===== config.mk =====
export PLATFORM = ihp-sg13g2
export DESIGN_NAME = pa_idu_wb_arb
export DESIGN_NICKNAME = d
export VERILOG_FILES = /design/src/rtl/pa_idu_wb_arb.sv
export SDC_FILE = /design/constraint.sdc
export NUM_CORES = 1
export LEC_CHECK = 0
export ABC_AREA = 1
export BUFFER_PORTS_ARGS = -buffer_cell sg13g2_buf_4
export CAP_MARGIN = 20
export CELL_PAD_IN_SITES_DETAIL_PLACEMENT = 0
export CELL_PAD_IN_SITES_GLOBAL_PLACEMENT = 1
export CORE_MARGIN = 25
export CORE_UTILIZATION = 35
export CTS_BUF_LIST = sg13g2_buf_4 sg13g2_buf_8 sg13g2_buf_16
export DETAILED_ROUTE_END_ITERATION = 8
export MAX_ROUTING_LAYER = Metal4
export PLACE_DENSITY_LB_ADDON = 0.1
export SYNTH_ARGS = -nofsm -noshare
export SYNTH_HDL_FRONTEND = slang
export SYNTH_SLANG_ARGS = --single-unit

===== constraint.sdc =====
create_clock -name cpuclk -period 2.3 [get_ports cpuclk]
set_input_delay 0 -clock cpuclk [delete_from_list [all_inputs] [get_ports cpuclk]]
set_output_delay 0 -clock cpuclk [all_outputs]
set_load 0.05 [all_outputs]

===== src/rtl/pa_idu_wb_arb.sv =====
// ----------------------------------------------------------------------------
// pa_idu_wb_arb
//
// Purpose:
//   Arbitrates the single GPR write-back port among three producers:
//     - ALU pipeline  (cannot stall, single-cycle valid, always wins)
//     - LSU load data (held valid until lsu_wb_rdy)
//     - Divider       (held valid until div_wb_rdy)
//   LSU and DIV share a round-robin slot. A saturating starvation counter
//   tracks how long a pending LSU/DIV request keeps losing to the ALU. Once
//   it saturates, arb_alu_stall_req asks issue to hold off ALU instructions.
//   The winner is registered into a one-cycle-latency write-back stage that
//   also produces the one-hot per-register write enable for the scoreboard.
//
// Ports:
//   cpuclk, cpurst          core clock, asynchronous active-high reset
//   alu_wb_vld/dst/data     ALU write-back request (no ready; always granted)
//   lsu_wb_vld/dst/data     LSU load write-back request
//   lsu_wb_rdy              LSU granted this cycle (combinational)
//   div_wb_vld/dst/data     divider write-back request
//   div_wb_rdy              DIV granted this cycle (combinational)
//   arb_alu_stall_req       registered request to block ALU issue
//   wb_vld/dst/data         registered write-back bus
//   wb_flsu_vld             registered: current write-back came from the LSU
//   wb_reg_write_en         registered one-hot GPR write enable (bit 0 never set)
// ----------------------------------------------------------------------------
module pa_idu_wb_arb #(
    parameter int unsigned STARVE_MAX = 4,
    parameter int unsigned CNT_W      = 3
) (
    input  logic        cpuclk,
    input  logic        cpurst,

    input  logic        alu_wb_vld,
    input  logic [4:0]  alu_wb_dst,
    input  logic [31:0] alu_wb_data,

    input  logic        lsu_wb_vld,
    input  logic [4:0]  lsu_wb_dst,
    input  logic [31:0] lsu_wb_data,
    output logic        lsu_wb_rdy,

    input  logic        div_wb_vld,
    input  logic [4:0]  div_wb_dst,
    input  logic [31:0] div_wb_data,
    output logic        div_wb_rdy,

    output logic        arb_alu_stall_req,

    output logic        wb_vld,
    output logic [4:0]  wb_dst,
    output logic [31:0] wb_data,
    output logic        wb_flsu_vld,
    output logic [31:0] wb_reg_write_en
);

    localparam logic [CNT_W-1:0] LP_STARVE_MAX = CNT_W'(STARVE_MAX);
    localparam logic [CNT_W-1:0] LP_CNT_ONE    = CNT_W'(1);

    // ------------------------------------------------------------------
    // State
    // ------------------------------------------------------------------
    // r_rr_last: 0 = LSU won the last contended round, 1 = DIV won it.
    logic             r_rr_last;
    logic [CNT_W-1:0] r_starve_cnt;
    logic             r_stall;
    logic             r_wb_vld;
    logic [4:0]       r_wb_dst;
    logic [31:0]      r_wb_data;
    logic             r_wb_flsu;
    logic [31:0]      r_wb_wen;

    // ------------------------------------------------------------------
    // Combinational grant and next-state
    // ------------------------------------------------------------------
    logic             w_gnt_alu;
    logic             w_gnt_lsu;
    logic             w_gnt_div;
    logic             w_gnt_any;
    logic             w_gnt_side;
    logic             w_side_req;
    logic             w_contend;
    logic [4:0]       w_sel_dst;
    logic [31:0]      w_sel_data;
    logic [31:0]      w_sel_wen;
    logic             w_rr_last_d;
    logic [CNT_W-1:0] w_starve_cnt_d;
    logic             w_stall_d;

    always_comb begin
        // Grants are suppressed while reset is held so no handshake can
        // complete that the (cleared) write-back stage would not record.
        w_side_req = lsu_wb_vld | div_wb_vld;
        w_contend  = ~cpurst & ~alu_wb_vld & lsu_wb_vld & div_wb_vld;
        w_gnt_alu  = ~cpurst & alu_wb_vld;
        w_gnt_lsu  = ~cpurst & ~alu_wb_vld & lsu_wb_vld & (~div_wb_vld | r_rr_last);
        w_gnt_div  = ~cpurst & ~alu_wb_vld & div_wb_vld & (~lsu_wb_vld | ~r_rr_last);
        w_gnt_side = w_gnt_lsu | w_gnt_div;
        w_gnt_any  = w_gnt_alu | w_gnt_side;
    end

    always_comb begin
        w_sel_dst  = 5'd0;
        w_sel_data = 32'd0;
        if (w_gnt_alu) begin
            w_sel_dst  = alu_wb_dst;
            w_sel_data = alu_wb_data;
        end else if (w_gnt_lsu) begin
            w_sel_dst  = lsu_wb_dst;
            w_sel_data = lsu_wb_data;
        end else if (w_gnt_div) begin
            w_sel_dst  = div_wb_dst;
            w_sel_data = div_wb_data;
        end
        // x0 is hardwired: a write to it still signals wb_vld but enables nothing.
        w_sel_wen = (w_sel_dst == 5'd0) ? 32'd0 : (32'd1 << w_sel_dst);
    end

    always_comb begin
        // Round-robin pointer moves only when both side requesters competed.
        w_rr_last_d = r_rr_last;
        if (w_contend) begin
            w_rr_last_d = w_gnt_div;
        end

        // Counter counts cycles a side request loses; any side grant or an
        // idle side path restarts it.
        w_starve_cnt_d = '0;
        if (w_side_req && !w_gnt_side) begin
            w_starve_cnt_d = (r_starve_cnt == LP_STARVE_MAX) ? r_starve_cnt
                                                             : r_starve_cnt + LP_CNT_ONE;
        end

        // Stall keys off the registered count, so a grant in the cycle the
        // count would saturate never raises the stall.
        w_stall_d = r_stall;
        if (w_gnt_side || !w_side_req) begin
            w_stall_d = 1'b0;
        end else if (r_starve_cnt == LP_STARVE_MAX) begin
            w_stall_d = 1'b1;
        end
    end

    // ------------------------------------------------------------------
    // Arbitration state
    // ------------------------------------------------------------------
    always_ff @(posedge cpuclk or posedge cpurst) begin
        if (cpurst) begin
            r_rr_last    <= 1'b0;
            r_starve_cnt <= '0;
            r_stall      <= 1'b0;
        end else begin
            r_rr_last    <= w_rr_last_d;
            r_starve_cnt <= w_starve_cnt_d;
            r_stall      <= w_stall_d;
        end
    end

    // ------------------------------------------------------------------
    // Write-back stage: dst/data hold when nothing is granted so the bus
    // only toggles on real write-backs.
    // ------------------------------------------------------------------
    always_ff @(posedge cpuclk or posedge cpurst) begin
        if (cpurst) begin
            r_wb_vld  <= 1'b0;
            r_wb_dst  <= 5'd0;
            r_wb_data <= 32'd0;
            r_wb_flsu <= 1'b0;
            r_wb_wen  <= 32'd0;
        end else begin
            r_wb_vld  <= w_gnt_any;
            r_wb_flsu <= w_gnt_lsu;
            r_wb_wen  <= w_gnt_any ? w_sel_wen : 32'd0;
            if (w_gnt_any) begin
                r_wb_dst  <= w_sel_dst;
                r_wb_data <= w_sel_data;
            end
        end
    end

    // ------------------------------------------------------------------
    // Outputs
    // ------------------------------------------------------------------
    assign lsu_wb_rdy        = w_gnt_lsu;
    assign div_wb_rdy        = w_gnt_div;
    assign arb_alu_stall_req = r_stall;
    assign wb_vld            = r_wb_vld;
    assign wb_dst            = r_wb_dst;
    assign wb_data           = r_wb_data;
    assign wb_flsu_vld       = r_wb_flsu;
    assign wb_reg_write_en   = r_wb_wen;

endmodule


==> results of run 1 <==
-- Yosys cell counts --
cell type / n
sg13g2_a21o_1: 5
sg13g2_a21oi_1: 4
sg13g2_a22oi_1: 16
sg13g2_and2_1: 2
sg13g2_buf_1: 13
sg13g2_buf_4: 2
sg13g2_buf_8: 3
sg13g2_dfrbpq_1: 75
sg13g2_inv_1: 10
sg13g2_inv_2: 1
sg13g2_inv_4: 1
sg13g2_nand2_1: 113
sg13g2_nand2_2: 3
sg13g2_nand3_1: 35
sg13g2_nand4_1: 16
sg13g2_nor2_1: 20
sg13g2_nor2b_1: 5
sg13g2_nor3_1: 15
sg13g2_nor3_2: 2
sg13g2_o21ai_1: 3
sg13g2_tielo: 1
-- cell families after synthesis --
group / share of synthesized area, %
AND/OR/NAND/NOR: 28.84
AO/OA/AOI/OAI: 5.034
other: 0.1216
flip-flops: 61.54
buffers and inverters: 4.467
-- sequential cells by signal (all words and copies together), names as in the netlist --
name,count
wb_reg_write_en,31
r_starve_cnt,3
wb_flsu_vld,1
wb_data,32
arb_alu_stall_req,1
wb_dst,5
r_rr_last,1
wb_vld,1
-- layout by cell type, fill, tap and decap left out --
cell                  count
sg13g2_inv_1             15
sg13g2_nand2_2            3
sg13g2_nand2_1          113
sg13g2_nand3_1           35
sg13g2_buf_4            189
sg13g2_o21ai_1            3
sg13g2_a22oi_1           16
sg13g2_nor2b_1            5
sg13g2_dfrbpq_1          75
sg13g2_nor3_1            15
sg13g2_buf_1             37
sg13g2_a21o_1             5
sg13g2_nand4_1           16
sg13g2_nor3_2             2
sg13g2_dlygate4sd3_1     96
sg13g2_tielo              1
sg13g2_inv_2              1
sg13g2_buf_16            16
sg13g2_nor2_1            20
sg13g2_and2_1             2
sg13g2_inv_4              1
sg13g2_a21oi_1            4
-- how the worst max path moves through the flow --
stage	slack, ps	start	cells after the start	to
detailed placement	780	r_rr_last$_DFFE_PP0P_	10	wb_reg_write_en[4]$_DFF_PP0_
finish	160	r_rr_last$_DFFE_PP0P_	9	wb_reg_write_en[12]$_DFF_PP0_
global placement	880	r_rr_last$_DFFE_PP0P_	10	wb_reg_write_en[2]$_DFF_PP0_
CTS	170	r_rr_last$_DFFE_PP0P_	12	wb_reg_write_en[12]$_DFF_PP0_
floorplan	660	cpurst	4	r_starve_cnt[1]$_DFFE_PP0P_
global route	20	r_rr_last$_DFFE_PP0P_	12	wb_reg_write_en[12]$_DFF_PP0_
-- stage by stage --
step | setup WS [ps] | cell area (µm²)
6_report | 156.5 | 11110
5_1_grt | 20.64 | 11110
4_1_cts | 173.7 | 11110
3_5_place_dp | 784.6 | 8774
3_3_place_gp | 880.1 | 8774
2_1_floorplan | 658.2 | 5971
-- timing repair --
action	in CTS	in global routing
setup buffers	0	0
hold buffers	96	0
endpoints found under the setup margin	0	0
endpoints found under the hold margin	75	0
-- per-layer routing --
metal,wire length (µm),vias to the layer above
Metal3,9195,36
Metal1,-,1866
Metal2,10700,1548
Metal4,176,0
Metal5,0,-
-- critical path, delay by kind of cell, from the launching register on --
kind / cells / cell delay [ps]
flip-flops: 1 / 200
buffers and inverters: 3 / 1190
AND/OR/NAND/NOR: 6 / 630
-- power breakdown --
part	internal [mW]	switching, mW	total (mW)
combinational	0.398	0.369	0.766
sequential	1.90	0.0416	1.94
clock	1.07	0.445	1.51
-- layout make-up --
cell class / count / area (µm²) / area share [%]
clock buffer: 17 / 740.3 / 6.663
clock inverter: 5 / 27.22 / 0.2450
inverter: 12 / 72.58 / 0.6533
multi-input combinational: 239 / 2023 / 18.21
sequential: 75 / 3674 / 33.07
tie: 1 / 7.258 / 0.06533
timing repair buffer: 321 / 4565 / 41.09
==> flow_summary.html, run 1 <==
<table>
<tr><th>Metric</th><th>Value</th></tr>
<tr><th colspan="2">Run</th></tr>
<tr><td>Max-Cap Viols</td><td>0</td></tr>
<tr><th colspan="2">Timing</th></tr>
<tr><td>Minimum clock period after layout</td><td>2143 ps</td></tr>
<tr><td>Clock tree skew after final layout</td><td>3.051 ps</td></tr>
<tr><td>Peak clock frequency supported by timing</td><td>466.5 MHz</td></tr>
<tr><td>Transition time at the pin with the least slew margin</td><td>381.2 ps</td></tr>
<tr><td>Rel. slew slack</td><td>84.80%</td></tr>
<tr><td>Max-fanout violation count</td><td>1</td></tr>
<tr><td>Worst hold slack</td><td>30.00 ps</td></tr>
<tr><td>Max-slew violation total from the final report</td><td>0</td></tr>
<tr><td>Setup repair after global routing missed its margin</td><td>false</td></tr>
<tr><td>Final sum of negative setup slack</td><td>0 ps</td></tr>
<tr><td>Endpoints failing hold</td><td>0</td></tr>
<tr><td>Setup Viol. Count Final</td><td>0</td></tr>
<tr><td>Final Cycle Share</td><td>93.19%</td></tr>
<tr><th colspan="2">Cells and area</th></tr>
<tr><td>Ant. Diodes</td><td>0</td></tr>
<tr><td>Final Instance Count excl. Fillers</td><td>670</td></tr>
<tr><td>Net total in the final layout</td><td>783</td></tr>
<tr><td>Final core area utilization</td><td>66.45%</td></tr>
<tr><td>Fill count</td><td>807</td></tr>
<tr><td>Area grow syn2layout</td><td>86.05%</td></tr>
<tr><td>Layout cell share with drive strength beyond 1</td><td>31.64%</td></tr>
<tr><th colspan="2">Route</th></tr>
<tr><td>Iteration count of the initial detailed-routing pass</td><td>4</td></tr>
<tr><td>Avg Vias per Cell</td><td>5.149</td></tr>
<tr><td>Vias</td><td>3450</td></tr>
<tr><td>Average wire per cell in the routed design</td><td>29.95 µm</td></tr>
<tr><td>Total wirelength of the detailed-routed design</td><td>20070 µm</td></tr>
<tr><td>Violation count after the first detailed-routing iteration</td><td>167</td></tr>
<tr><td>Antenna viol nets, final</td><td>0</td></tr>
<tr><td>Drc violations</td><td>0</td></tr>
<tr><th colspan="2">CTS</th></tr>
<tr><td>Clock latency on the worst-skew pair</td><td>460 ps</td></tr>
<tr><td>Clock tree from TritonCTS</td><td>built</td></tr>
<tr><td>Largest buffer count on any clock path</td><td>2</td></tr>
<tr><td>Number of H-tree levels</td><td>4</td></tr>
<tr><td>Clock tree root buffer cell</td><td>sg13g2_buf_4</td></tr>
<tr><td>Clock transition at the registers of the reported paths</td><td>40 ps</td></tr>
<tr><td>Clock buffer count from CTS</td><td>17</td></tr>
<tr><td>CTS sink cnt</td><td>75</td></tr>
<tr><td>Cells resized by post-CTS repair</td><td>0</td></tr>
<tr><th colspan="2">Logic synthesis</th></tr>
<tr><td>Ys Warns</td><td>1</td></tr>
<tr><td>Post-synthesis instance area</td><td>5971 µm²</td></tr>
<tr><td>#FFs+latches synth</td><td>75</td></tr>
<tr><td>Syn Inst Count</td><td>345</td></tr>
<tr><td>Leading cell types by total area after synthesis</td><td>sg13g2_dfrbpq_1 (62%), sg13g2_nand2_1 (14%), sg13g2_nand3_1 (5.3%)</td></tr>
<tr><td>Synthesized area divided by synthesized cell count</td><td>17.31 µm²</td></tr>
<tr><td>Proportion of netlist area held by the largest area contributor</td><td>61.54%</td></tr>
<tr><td>Register area share after synthesis</td><td>61.54%</td></tr>
<tr><td>Net count of the mapped netlist</td><td>461</td></tr>
<tr><td>Post-synth top area cell</td><td>sg13g2_dfrbpq_1</td></tr>
<tr><td>Distinct cell type count of the synthesized netlist</td><td>21</td></tr>
<tr><th colspan="2">Worst setup path</th></tr>
<tr><td>Worst reg2reg startpoint</td><td>r_rr_last$_DFFE_PP0P_</td></tr>
<tr><td>Maximum cell stage delay along the critical path</td><td>410 ps</td></tr>
<tr><td>Critical path cell sequence</td><td>nand2_1 -&gt; nand3_1 -&gt; nand2_1 -&gt; dlygate4sd3_1 -&gt; nor2b_1 -&gt; dlygate4sd3_1 -&gt; nand3_1 -&gt; nor3_1 -&gt; dlygate4sd3_1</td></tr>
<tr><td>Cell with the most instances on the worst path</td><td>sg13g2_dlygate4sd3_1</td></tr>
<tr><td>Nature of the critical path endpoint</td><td>register</td></tr>
<tr><td>RR Endpoint</td><td>wb_reg_write_en[12]$_DFF_PP0_</td></tr>
<tr><td>R2R cell count</td><td>9</td></tr>
<tr><td>Worst setup SP type</td><td>register</td></tr>
<tr><td>Setup slack on the worst flop-to-flop path</td><td>160 ps</td></tr>
<tr><td>Crit path kind</td><td>reg2reg</td></tr>
<tr><td>Maximum fanout count along the critical path</td><td>4</td></tr>
<tr><td>Critical path required time</td><td>2640 ps</td></tr>
<tr><td>Arrival time at the worst endpoint</td><td>2490 ps</td></tr>
<tr><td>Slowest library cell on the worst path</td><td>sg13g2_dlygate4sd3_1</td></tr>
<tr><th colspan="2">Power</th></tr>
<tr><td>Power density over the cells</td><td>380.0 nW/µm²</td></tr>
<tr><td>Leakage power summed over all cells</td><td>469.9 nW</td></tr>
<tr><td>Total Power</td><td>4.222 mW</td></tr>
<tr><td>Worst IR Drop VDD</td><td>0.004849 V</td></tr>
<tr><th colspan="2">Global routing</th></tr>
<tr><td>GRT Total Usage</td><td>11.66%</td></tr>
<tr><td>Global-route Metal2 utilization</td><td>20.97%</td></tr>
<tr><td>First-pass GRT wire length</td><td>30110 µm</td></tr>
<tr><td>Metal3 Track Usage GR</td><td>13.49%</td></tr>
<tr><td>Most crowded layer after global routing</td><td>Metal2</td></tr>
<tr><td>GR Metal4 Demand/Resource</td><td>0%</td></tr>
<tr><td>Largest net degree at the start of global routing</td><td>17</td></tr>
<tr><td>Vias in the first global route</td><td>3837</td></tr>
<tr><td>Initial antenna violation count</td><td>0</td></tr>
<tr><td>Overflow left after global routing</td><td>0</td></tr>
<tr><th colspan="2">Die</th></tr>
<tr><td>Width of the chip</td><td>180.6 µm</td></tr>
<tr><td>Die Y-Extent</td><td>180.6 µm</td></tr>
<tr><td>Core region area</td><td>16720 µm²</td></tr>
<tr><td>Number of standard-cell rows in the floorplan</td><td>34</td></tr>
<tr><td>Die Outline Area</td><td>32620 µm²</td></tr>
<tr><td>Tapcell count</td><td>0</td></tr>
<tr><td>Starting density of the core</td><td>35.72%</td></tr>
<tr><td>Ports placed on the boundary</td><td>190</td></tr>
<tr><th colspan="2">Placed design</th></tr>
<tr><td>IO buf count</td><td>188</td></tr>
<tr><td>Final estimated routing congestion in global placement</td><td>0.7238</td></tr>
<tr><td>Final HPWL DP</td><td>15770 µm</td></tr>
<tr><td>Cell count after placement</td><td>552</td></tr>
<tr><th colspan="2">Hold path</th></tr>
<tr><td>Hold wc startpoint</td><td>lsu_wb_dst[1]</td></tr>
<tr><td>Min-Delay Endpoint</td><td>wb_dst[1]$_DFFE_PP0P_</td></tr>
<tr><td>Instance count along the most critical hold path</td><td>4</td></tr>
<tr><td>Path type of the worst min-delay path</td><td>in2reg</td></tr>
<tr><th colspan="2">Status</th></tr>
<tr><td>Violated checks</td><td>max-fanout violations</td></tr>
<tr><td>Run status</td><td>finished with violations</td></tr>
</table>
Note: power is estimated with default switching activity, not from simulation.
==> run 2: changes to the inputs <==
--- a/config.mk
+++ b/config.mk
@@ -16,6 +16,7 @@
 export DETAILED_ROUTE_END_ITERATION = 8
 export MAX_ROUTING_LAYER = Metal4
 export PLACE_DENSITY_LB_ADDON = 0.1
+export RECOVER_POWER = 50
 export SYNTH_ARGS = -nofsm -noshare
 export SYNTH_HDL_FRONTEND = slang
 export SYNTH_SLANG_ARGS = --single-unit
==> flow_summary.html, run 2 (synthesized netlist as in run 1, its figures left out) <==
<table>
<tr><th>Metric</th><th>Value</th></tr>
<tr><th colspan="2">Worst setup path</th></tr>
<tr><td>Maximum cell stage delay along the critical path</td><td>410 ps (about the same)</td></tr>
<tr><td>Crit path kind</td><td>reg2reg (unchanged)</td></tr>
<tr><td>Critical Path Stages</td><td>9 (unchanged)</td></tr>
<tr><td>Worst reg2reg startpoint</td><td>r_rr_last$_DFFE_PP0P_ (unchanged)</td></tr>
<tr><td>Buf+Inv Stages, Crit Path</td><td>3 (unchanged)</td></tr>
<tr><td>Nature of the critical path endpoint</td><td>register (unchanged)</td></tr>
<tr><td>Setup slack on the worst flop-to-flop path</td><td>160 ps (about the same)</td></tr>
<tr><td>Crit path launch</td><td>r_rr_last$_DFFE_PP0P_ (unchanged)</td></tr>
<tr><td>Arrival time at the worst endpoint</td><td>2490 ps (about the same)</td></tr>
<tr><td>Capture point of the worst path</td><td>wb_reg_write_en[12]$_DFF_PP0_ (unchanged)</td></tr>
<tr><td>Worst setup SP type</td><td>register (unchanged)</td></tr>
<tr><td>Maximum fanout count along the critical path</td><td>4 (unchanged)</td></tr>
<tr><td>RR Endpoint</td><td>wb_reg_write_en[12]$_DFF_PP0_ (unchanged)</td></tr>
<tr><td>Cell with the most instances on the worst path</td><td>sg13g2_dlygate4sd3_1 (unchanged)</td></tr>
<tr><td>Largest delay contributor family on the critical path</td><td>buffers and inverters (unchanged)</td></tr>
<tr><td>Slowest library cell on the worst path</td><td>sg13g2_dlygate4sd3_1 (unchanged)</td></tr>
<tr><td>R2R cell count</td><td>9 (unchanged)</td></tr>
<tr><td>Critical path required time</td><td>2650 ps (was 2640 ps)</td></tr>
<tr><td>Critical path cell sequence</td><td>nand2_1 -&gt; nand3_1 -&gt; nand2_1 -&gt; dlygate4sd3_1 -&gt; nor2b_1 -&gt; dlygate4sd3_1 -&gt; nand3_1 -&gt; nor3_1 -&gt; dlygate4sd3_1 (unchanged)</td></tr>
<tr><th colspan="2">Cells and area</th></tr>
<tr><td>Fill count</td><td>866 (was 807)</td></tr>
<tr><td>Net total in the final layout</td><td>783 (unchanged)</td></tr>
<tr><td>Final Instance Count excl. Fillers</td><td>670 (unchanged)</td></tr>
<tr><td>Layout cell share with drive strength beyond 1</td><td>20.75% (was 31.64%)</td></tr>
<tr><td>Flip-flop count of the largest register, all copies and words added</td><td>32 (unchanged)</td></tr>
<tr><td>Most common library cell in the layout ignoring fill and taps</td><td>sg13g2_buf_4 (unchanged)</td></tr>
<tr><td>Ant. Diodes</td><td>0 (unchanged)</td></tr>
<tr><td>Post-route cell area</td><td>10580 µm² (was 11110 µm²)</td></tr>
<tr><td>Most frequent cells in the layout</td><td>sg13g2_buf_4 (116), sg13g2_nand2_1 (113), sg13g2_buf_1 (110) (was sg13g2_buf_4 (189), sg13g2_nand2_1 (113), sg13g2_dlygate4sd3_1 (96))</td></tr>
<tr><td>Final core area utilization</td><td>63.28% (was 66.45%)</td></tr>
<tr><td>Area grow syn2layout</td><td>77.18% (was 86.05%)</td></tr>
<tr><th colspan="2">Route</th></tr>
<tr><td>Avg Vias per Cell</td><td>5.200 (was 5.149)</td></tr>
<tr><td>Drc violations</td><td>0 (unchanged)</td></tr>
<tr><td>Violation count after the first detailed-routing iteration</td><td>140 (was 167)</td></tr>
<tr><td>Total wirelength of the detailed-routed design</td><td>20110 µm (was 20070 µm)</td></tr>
<tr><td>Antenna viol nets, final</td><td>0 (unchanged)</td></tr>
<tr><td>Average wire per cell in the routed design</td><td>30.02 µm (was 29.95 µm)</td></tr>
<tr><td>Vias</td><td>3484 (was 3450)</td></tr>
<tr><td>Iteration count of the initial detailed-routing pass</td><td>4 (unchanged)</td></tr>
<tr><th colspan="2">Global routing</th></tr>
<tr><td>First-pass GRT wire length</td><td>30110 µm (unchanged)</td></tr>
<tr><td>GRT Total Usage</td><td>11.66% (unchanged)</td></tr>
<tr><td>Initial antenna violation count</td><td>0 (unchanged)</td></tr>
<tr><td>Overflow left after global routing</td><td>0 (unchanged)</td></tr>
<tr><td>Largest net degree at the start of global routing</td><td>17 (unchanged)</td></tr>
<tr><td>Vias in the first global route</td><td>3837 (unchanged)</td></tr>
<tr><th colspan="2">Placed design</th></tr>
<tr><td>Placement-stage cell area</td><td>8774 µm² (unchanged)</td></tr>
<tr><td>Post-placement setup slack</td><td>784.6 ps (unchanged)</td></tr>
<tr><td>IO buf count</td><td>188 (unchanged)</td></tr>
<tr><td>Final estimated routing congestion in global placement</td><td>0.7238 (unchanged)</td></tr>
<tr><td>Final HPWL DP</td><td>15770 µm (unchanged)</td></tr>
<tr><td>Cell count after placement</td><td>552 (unchanged)</td></tr>
<tr><th colspan="2">Timing</th></tr>
<tr><td>Setup repair after global routing missed its margin</td><td>false (unchanged)</td></tr>
<tr><td>PnR worst setup slack</td><td>157.6 ps (was 156.5 ps)</td></tr>
<tr><td>Max-fanout violation count</td><td>1 (unchanged)</td></tr>
<tr><td>Endpoints failing hold</td><td>0 (unchanged)</td></tr>
<tr><td>Minimum clock period after layout</td><td>2142 ps (was 2143 ps)</td></tr>
<tr><td>Setup Viol. Count Final</td><td>0 (unchanged)</td></tr>
<tr><td>Final Cycle Share</td><td>93.15% (was 93.19%)</td></tr>
<tr><td>Max-slew violation total from the final report</td><td>0 (unchanged)</td></tr>
<tr><td>Transition time at the pin with the least slew margin</td><td>382.2 ps (was 381.2 ps)</td></tr>
<tr><td>Final sum of negative setup slack</td><td>0 ps (unchanged)</td></tr>
<tr><td>Clock tree skew after final layout</td><td>3.591 ps (was 3.051 ps)</td></tr>
<tr><td>Worst hold slack</td><td>28.07 ps (was 30.00 ps)</td></tr>
<tr><td>Rel. slew slack</td><td>84.76% (was 84.80%)</td></tr>
<tr><td>Peak clock frequency supported by timing</td><td>466.8 MHz (was 466.5 MHz)</td></tr>
<tr><th colspan="2">Status</th></tr>
<tr><td>Violated checks</td><td>max-fanout violations (unchanged)</td></tr>
<tr><td>Run status</td><td>finished with violations (unchanged)</td></tr>
<tr><th colspan="2">Die</th></tr>
<tr><td>Ports placed on the boundary</td><td>190 (unchanged)</td></tr>
<tr><td>Starting density of the core</td><td>35.72% (unchanged)</td></tr>
<tr><td>Number of standard-cell rows in the floorplan</td><td>34 (unchanged)</td></tr>
<tr><td>Width of the chip</td><td>180.6 µm (unchanged)</td></tr>
<tr><td>Tapcell count</td><td>0 (unchanged)</td></tr>
<tr><td>Die Outline Area</td><td>32620 µm² (unchanged)</td></tr>
<tr><td>Die Y-Extent</td><td>180.6 µm (unchanged)</td></tr>
<tr><td>Core region area</td><td>16720 µm² (unchanged)</td></tr>
<tr><th colspan="2">Power</th></tr>
<tr><td>Total Power</td><td>4.152 mW (was 4.222 mW)</td></tr>
<tr><td>Leakage power summed over all cells</td><td>482.5 nW (was 469.9 nW)</td></tr>
<tr><td>Worst IR Drop VDD</td><td>0.004756 V (was 0.004849 V)</td></tr>
<tr><td>Power density over the cells</td><td>392.4 nW/µm² (was 380.0 nW/µm²)</td></tr>
<tr><th colspan="2">Hold path</th></tr>
<tr><td>Path type of the worst min-delay path</td><td>in2reg (unchanged)</td></tr>
<tr><th colspan="2">CTS</th></tr>
<tr><td>Clock latency on the worst-skew pair</td><td>460 ps (about the same)</td></tr>
<tr><td>Clock transition at the registers of the reported paths</td><td>40 ps (about the same)</td></tr>
<tr><td>Clock tree from TritonCTS</td><td>built (unchanged)</td></tr>
<tr><td>Count of hold-fix buffers inserted at cts</td><td>96 (unchanged)</td></tr>
<tr><td>CTS sink cnt</td><td>75 (unchanged)</td></tr>
<tr><td>Largest buffer count on any clock path</td><td>2 (unchanged)</td></tr>
<tr><td>Cells resized by post-CTS repair</td><td>0 (unchanged)</td></tr>
<tr><td>Number of H-tree levels</td><td>4 (unchanged)</td></tr>
<tr><td>Clock tree root buffer cell</td><td>sg13g2_buf_4 (unchanged)</td></tr>
<tr><td>Clock buffer count from CTS</td><td>17 (unchanged)</td></tr>
<tr><td>Post-CTS setup-driven buffer insertion count</td><td>0 (unchanged)</td></tr>
<tr><th colspan="2">Run</th></tr>
<tr><td>Max-Cap Viols</td><td>0 (unchanged)</td></tr>
</table>
[run 2: cell types whose count changed in the layout (fill, tap and decap cells not counted)]
cell	before	now
sg13g2_buf_1	37	110
sg13g2_buf_4	189	116
[run 2: layout make-up]
cell class	instances	area [µm²]	share of cell area, %
inverter	12	72.58	0.6860
tie	1	7.258	0.06860
clock inverter	5	27.22	0.2572
clock buffer	17	740.3	6.997
sequential	75	3674	34.73
timing repair buffer	321	4035	38.14
multi-input combinational	239	2023	19.12
[run 2: where the power goes]
part,switching (mW),internal [mW]
clock,0.447,1.07
sequential,0.0359,1.90
combinational,0.369,0.330
total,0.852,3.30
[run 2: worst min-delay path by stage]
stage | start | end | cells past startpoint
4_1_cts | lsu_wb_dst[1] | wb_dst[1]$_DFFE_PP0P_ | 4
5_1_grt | lsu_wb_dst[1] | wb_dst[1]$_DFFE_PP0P_ | 4
2_1_floorplan | cpurst | wb_vld$_DFF_PP0_ | 1
6_report | lsu_wb_dst[1] | wb_dst[1]$_DFFE_PP0P_ | 4
3_5_place_dp | cpurst | wb_vld$_DFF_PP0_ | 2
3_3_place_gp | cpurst | wb_vld$_DFF_PP0_ | 2
[run 2: metal layers]
| metal | track usage [%] | wire (µm) | up-vias |
|---|---|---|---|
| Metal1 | - | - | 1867 |
| Metal2 | 20.97 | 10720 | 1586 |
| Metal3 | 13.49 | 9234 | 31 |
| Metal4 | 0 | 159 | 0 |
| Metal5 | - | 0 | - |
[run 2: worst register-to-register path, delay by kind of cell, from the launching register on]
kind	cells	stage delay (ps)
buf+inv	3	1190
simple gates	6	630
flops	1	200
==> run 3: changes to the inputs <==
--- a/config.mk
+++ b/config.mk
@@ -11,9 +11,10 @@
 export CELL_PAD_IN_SITES_DETAIL_PLACEMENT = 0
 export CELL_PAD_IN_SITES_GLOBAL_PLACEMENT = 1
 export CORE_MARGIN = 25
-export CORE_UTILIZATION = 35
+export CORE_UTILIZATION = 38
 export CTS_BUF_LIST = sg13g2_buf_4 sg13g2_buf_8 sg13g2_buf_16
 export DETAILED_ROUTE_END_ITERATION = 8
+export GPL_ROUTABILITY_DRIVEN = 0
 export MAX_ROUTING_LAYER = Metal4
 export PLACE_DENSITY_LB_ADDON = 0.1
 export RECOVER_POWER = 50
==> constraint.sdc (replaced) <==
create_clock -name cpuclk -period 2.5 [get_ports cpuclk]
set_input_delay 0 -clock cpuclk [delete_from_list [all_inputs] [get_ports cpuclk]]
set_output_delay 0 -clock cpuclk [all_outputs]
set_load 0.05 [all_outputs]
==> flow_summary.html, run 3 (synthesized netlist as in run 1, its figures left out) <==
<table>
<tr><th>Metric</th><th>Value</th></tr>
<tr><th colspan="2">Status</th></tr>
<tr><td>Run status</td><td>finished with violations (unchanged)</td></tr>
<tr><td>Violated checks</td><td>max-fanout violations (unchanged)</td></tr>
<tr><th colspan="2">Timing</th></tr>
<tr><td>Clock tree skew after final layout</td><td>8.705 ps (was 3.591 ps)</td></tr>
<tr><td>Final Cycle Share</td><td>87.10%</td></tr>
<tr><td>Peak clock frequency supported by timing</td><td>459.3 MHz</td></tr>
<tr><td>Max-fanout violation count</td><td>1 (unchanged)</td></tr>
<tr><td>Rel. slew slack</td><td>86.86% (was 84.76%)</td></tr>
<tr><td>Endpoints failing hold</td><td>0 (unchanged)</td></tr>
<tr><td>Transition time at the pin with the least slew margin</td><td>329.4 ps (was 382.2 ps)</td></tr>
<tr><td>Minimum clock period after layout</td><td>2177 ps</td></tr>
<tr><td>Final sum of negative setup slack</td><td>0 ps (unchanged)</td></tr>
<tr><td>Setup Viol. Count Final</td><td>0 (unchanged)</td></tr>
<tr><td>PnR worst setup slack</td><td>322.6 ps (was 157.6 ps)</td></tr>
<tr><td>Setup repair after global routing missed its margin</td><td>false (unchanged)</td></tr>
<tr><td>Max-slew violation total from the final report</td><td>0 (unchanged)</td></tr>
<tr><th colspan="2">Power</th></tr>
<tr><td>Switching Fraction</td><td>20.35% (was 20.52%)</td></tr>
<tr><td>Total Power</td><td>3.810 mW (was 4.152 mW)</td></tr>
<tr><td>Combinational power share</td><td>16.9% (was 16.8%)</td></tr>
<tr><td>NetSw</td><td>775.3 µW (was 851.8 µW)</td></tr>
<tr><td>Sequential Power Share</td><td>46.7% (was 46.6%)</td></tr>
<tr><td>Power density over the cells</td><td>359.4 nW/µm² (was 392.4 nW/µm²)</td></tr>
<tr><td>Leakage power summed over all cells</td><td>388.2 nW (was 482.5 nW)</td></tr>
<tr><td>Design internal power</td><td>3.034 mW (was 3.299 mW)</td></tr>
<tr><td>Power share of the clock group</td><td>36.3% (was 36.5%)</td></tr>
<tr><td>Worst IR Drop VDD</td><td>0.008964 V (was 0.004756 V)</td></tr>
<tr><th colspan="2">Die</th></tr>
<tr><td>Width of the chip</td><td>175.4 µm (was 180.6 µm)</td></tr>
<tr><td>Starting density of the core</td><td>39.56% (was 35.72%)</td></tr>
<tr><td>Die Outline Area</td><td>30750 µm² (was 32620 µm²)</td></tr>
<tr><td>Die Y-Extent</td><td>175.4 µm (was 180.6 µm)</td></tr>
<tr><td>Number of standard-cell rows in the floorplan</td><td>32 (was 34)</td></tr>
<tr><td>Ports placed on the boundary</td><td>190 (unchanged)</td></tr>
<tr><td>Tapcell count</td><td>0 (unchanged)</td></tr>
<tr><td>Core region area</td><td>15100 µm² (was 16720 µm²)</td></tr>
<tr><th colspan="2">Cells and area</th></tr>
<tr><td>Flip-flop count of the largest register, all copies and words added</td><td>32 (unchanged)</td></tr>
<tr><td>Area grow syn2layout</td><td>77.54% (was 77.18%)</td></tr>
<tr><td>Final core area utilization</td><td>70.23% (was 63.28%)</td></tr>
<tr><td>Layout cell share with drive strength beyond 1</td><td>20.57% (was 20.75%)</td></tr>
<tr><td>Most frequent cells in the layout</td><td>sg13g2_buf_4 (116), sg13g2_nand2_1 (114), sg13g2_buf_1 (109) (was sg13g2_buf_4 (116), sg13g2_nand2_1 (113), sg13g2_buf_1 (110))</td></tr>
<tr><td>Net total in the final layout</td><td>784 (was 783)</td></tr>
<tr><td>Most common library cell in the layout ignoring fill and taps</td><td>sg13g2_buf_4 (unchanged)</td></tr>
<tr><td>Ant. Diodes</td><td>0 (unchanged)</td></tr>
<tr><th colspan="2">Global routing</th></tr>
<tr><td>First-pass GRT wire length</td><td>29570 µm (was 30110 µm)</td></tr>
<tr><td>Most crowded layer after global routing</td><td>Metal2 (unchanged)</td></tr>
<tr><td>Metal3 Track Usage GR</td><td>13.65% (was 13.49%)</td></tr>
<tr><td>Global-route Metal2 utilization</td><td>22.35% (was 20.97%)</td></tr>
<tr><td>Overflow left after global routing</td><td>0 (unchanged)</td></tr>
<tr><td>GRT Total Usage</td><td>12.14% (was 11.66%)</td></tr>
<tr><td>Initial antenna violation count</td><td>0 (unchanged)</td></tr>
<tr><td>GR Metal4 Demand/Resource</td><td>0% (unchanged)</td></tr>
<tr><td>Vias in the first global route</td><td>3890 (was 3837)</td></tr>
<tr><td>Largest net degree at the start of global routing</td><td>17 (unchanged)</td></tr>
<tr><th colspan="2">Route</th></tr>
<tr><td>Average wire per cell in the routed design</td><td>29.94 µm (was 30.02 µm)</td></tr>
<tr><td>Vias</td><td>3543 (was 3484)</td></tr>
<tr><td>Iteration count of the initial detailed-routing pass</td><td>4 (unchanged)</td></tr>
<tr><td>Drc violations</td><td>0 (unchanged)</td></tr>
<tr><td>Violation count after the first detailed-routing iteration</td><td>214 (was 140)</td></tr>
<tr><td>Avg Vias per Cell</td><td>5.280 (was 5.200)</td></tr>
<tr><td>Antenna viol nets, final</td><td>0 (unchanged)</td></tr>
<tr><td>Total wirelength of the detailed-routed design</td><td>20090 µm (was 20110 µm)</td></tr>
<tr><th colspan="2">Run</th></tr>
<tr><td>Max-Cap Viols</td><td>0 (unchanged)</td></tr>
<tr><th colspan="2">CTS</th></tr>
<tr><td>CTS sink cnt</td><td>75 (unchanged)</td></tr>
<tr><td>Number of H-tree levels</td><td>4 (unchanged)</td></tr>
<tr><td>Largest buffer count on any clock path</td><td>2 (unchanged)</td></tr>
<tr><td>Clock tree root buffer cell</td><td>sg13g2_buf_4 (unchanged)</td></tr>
<tr><td>Post-CTS setup-driven buffer insertion count</td><td>0 (unchanged)</td></tr>
<tr><td>Clock transition at the registers of the reported paths</td><td>30 ps (was 40 ps)</td></tr>
<tr><td>Clock tree from TritonCTS</td><td>built (unchanged)</td></tr>
<tr><td>Clock buffer count from CTS</td><td>17 (unchanged)</td></tr>
<tr><td>Clock latency on the worst-skew pair</td><td>460 ps (about the same)</td></tr>
<tr><th colspan="2">Worst setup path</th></tr>
<tr><td>Worst setup SP type</td><td>input port (was register)</td></tr>
<tr><td>Crit path kind</td><td>in2reg (was reg2reg)</td></tr>
<tr><td>Arrival time at the worst endpoint</td><td>2520 ps (was 2490 ps)</td></tr>
<tr><td>Critical path cell sequence</td><td>dlygate4sd3_1 -&gt; buf_1 -&gt; nor2_1 -&gt; buf_1 -&gt; nand2_1 -&gt; nand2_1 -&gt; dlygate4sd3_1 -&gt; nor2b_1 -&gt; dlygate4sd3_1 -&gt; nand3_1 -&gt; nor3_1 -&gt; dlygate4sd3_1 (was nand2_1 -&gt; nand3_1 -&gt; nand2_1 -&gt; dlygate4sd3_1 -&gt; nor2b_1 -&gt; dlygate4sd3_1 -&gt; nand3_1 -&gt; nor3_1 -&gt; dlygate4sd3_1)</td></tr>
<tr><td>Maximum cell stage delay along the critical path</td><td>430 ps (was 410 ps)</td></tr>
<tr><td>Slowest library cell on the worst path</td><td>sg13g2_dlygate4sd3_1 (unchanged)</td></tr>
<tr><td>Cell with the most instances on the worst path</td><td>sg13g2_dlygate4sd3_1 (unchanged)</td></tr>
<tr><td>Critical path required time</td><td>2840 ps (was 2650 ps)</td></tr>
<tr><td>Maximum fanout count along the critical path</td><td>6 (was 4)</td></tr>
<tr><td>Nature of the critical path endpoint</td><td>register (unchanged)</td></tr>
<tr><th colspan="2">Placed design</th></tr>
<tr><td>Final HPWL DP</td><td>15440 µm (was 15770 µm)</td></tr>
<tr><td>IO buf count</td><td>188 (unchanged)</td></tr>
<tr><td>Post-placement setup slack</td><td>1059 ps (was 784.6 ps)</td></tr>
<tr><th colspan="2">Hold path</th></tr>
<tr><td>Path type of the worst min-delay path</td><td>in2reg (unchanged)</td></tr>
</table>
-- run 3: cell types whose count changed in the layout (fill, tap and decap cells not counted) --
cell | before | now
sg13g2_buf_1 | 110 | 109
sg13g2_dlygate4sd3_1 | 96 | 98
sg13g2_nand2_1 | 113 | 114
sg13g2_nand2_2 | 3 | 2
-- run 3: final cells by class --
cell class / count / area (µm²)
fillers: 694 / 4494
repair buffers: 322 / 4061
clock inverters: 5 / 27.22
multi-input cells: 239 / 2019
tie cells: 1 / 7.258
inverters: 12 / 72.58
flip-flops and latches: 75 / 3674
clock buffers: 17 / 740.3
-- run 3: worst max-delay path, delay by kind of cell --
family	cells	cell delay, ps
buf+inv	6	1830
simple gates	6	670
-- run 3: through the flow --
stage / hold WS [ps] / instances / area, µm²
2_1_floorplan: 61.14 / 345 / 5971
3_3_place_gp: 161.4 / 551 / 8767
3_5_place_dp: 163.0 / 551 / 8767
4_1_cts: 10.07 / 671 / 11140
5_1_grt: 62.63 / 671 / 10600
6_report: 29.59 / 671 / 10600
-- run 3: worst paths after layout --
check,from,end,slack (ps),cells after the start
min in group asynchronous,cpurst,wb_dst[1]$_DFFE_PP0P_,390,3
max in group asynchronous,cpurst,wb_reg_write_en[28]$_DFF_PP0_,1380,6
worst min register to register,r_starve_cnt[0]$_DFFE_PP0P_,r_starve_cnt[0]$_DFFE_PP0P_,270,1
worst max register to register,r_rr_last$_DFFE_PP0P_,wb_reg_write_en[12]$_DFF_PP0_,330,9
worst min-delay path,div_wb_dst[0],wb_reg_write_en[16]$_DFF_PP0_,30,6
worst max-delay path,cpurst,wb_reg_write_en[12]$_DFF_PP0_,320,12
-- run 3: metal layers --
metal	vias to the layer above	wire (µm)
Metal1	1863	-
Metal5	-	0
Metal3	33	8938
Metal4	0	183
Metal2	1647	10970
-- run 3: timing repair --
| item | 4_1_cts | 5_1_grt |
|---|---|---|
| resized for setup | 0 | 0 |
| hold buffers | 98 | 0 |
| endpoints found under the hold margin | 74 | 0 |
-- run 3: power groups by stage --
| stage | registers, mW | logic [mW] | clock network [mW] |
|---|---|---|---|
| after floorplan | 1.95 | 0.129 | 0 |
| after global placement | 1.80 | 0.550 | 0 |
| after detailed placement | 1.80 | 0.555 | 0 |
| after CTS | 1.78 | 0.707 | 1.41 |
| after global routing | 1.79 | 0.689 | 1.46 |
| final | 1.78 | 0.645 | 1.38 |
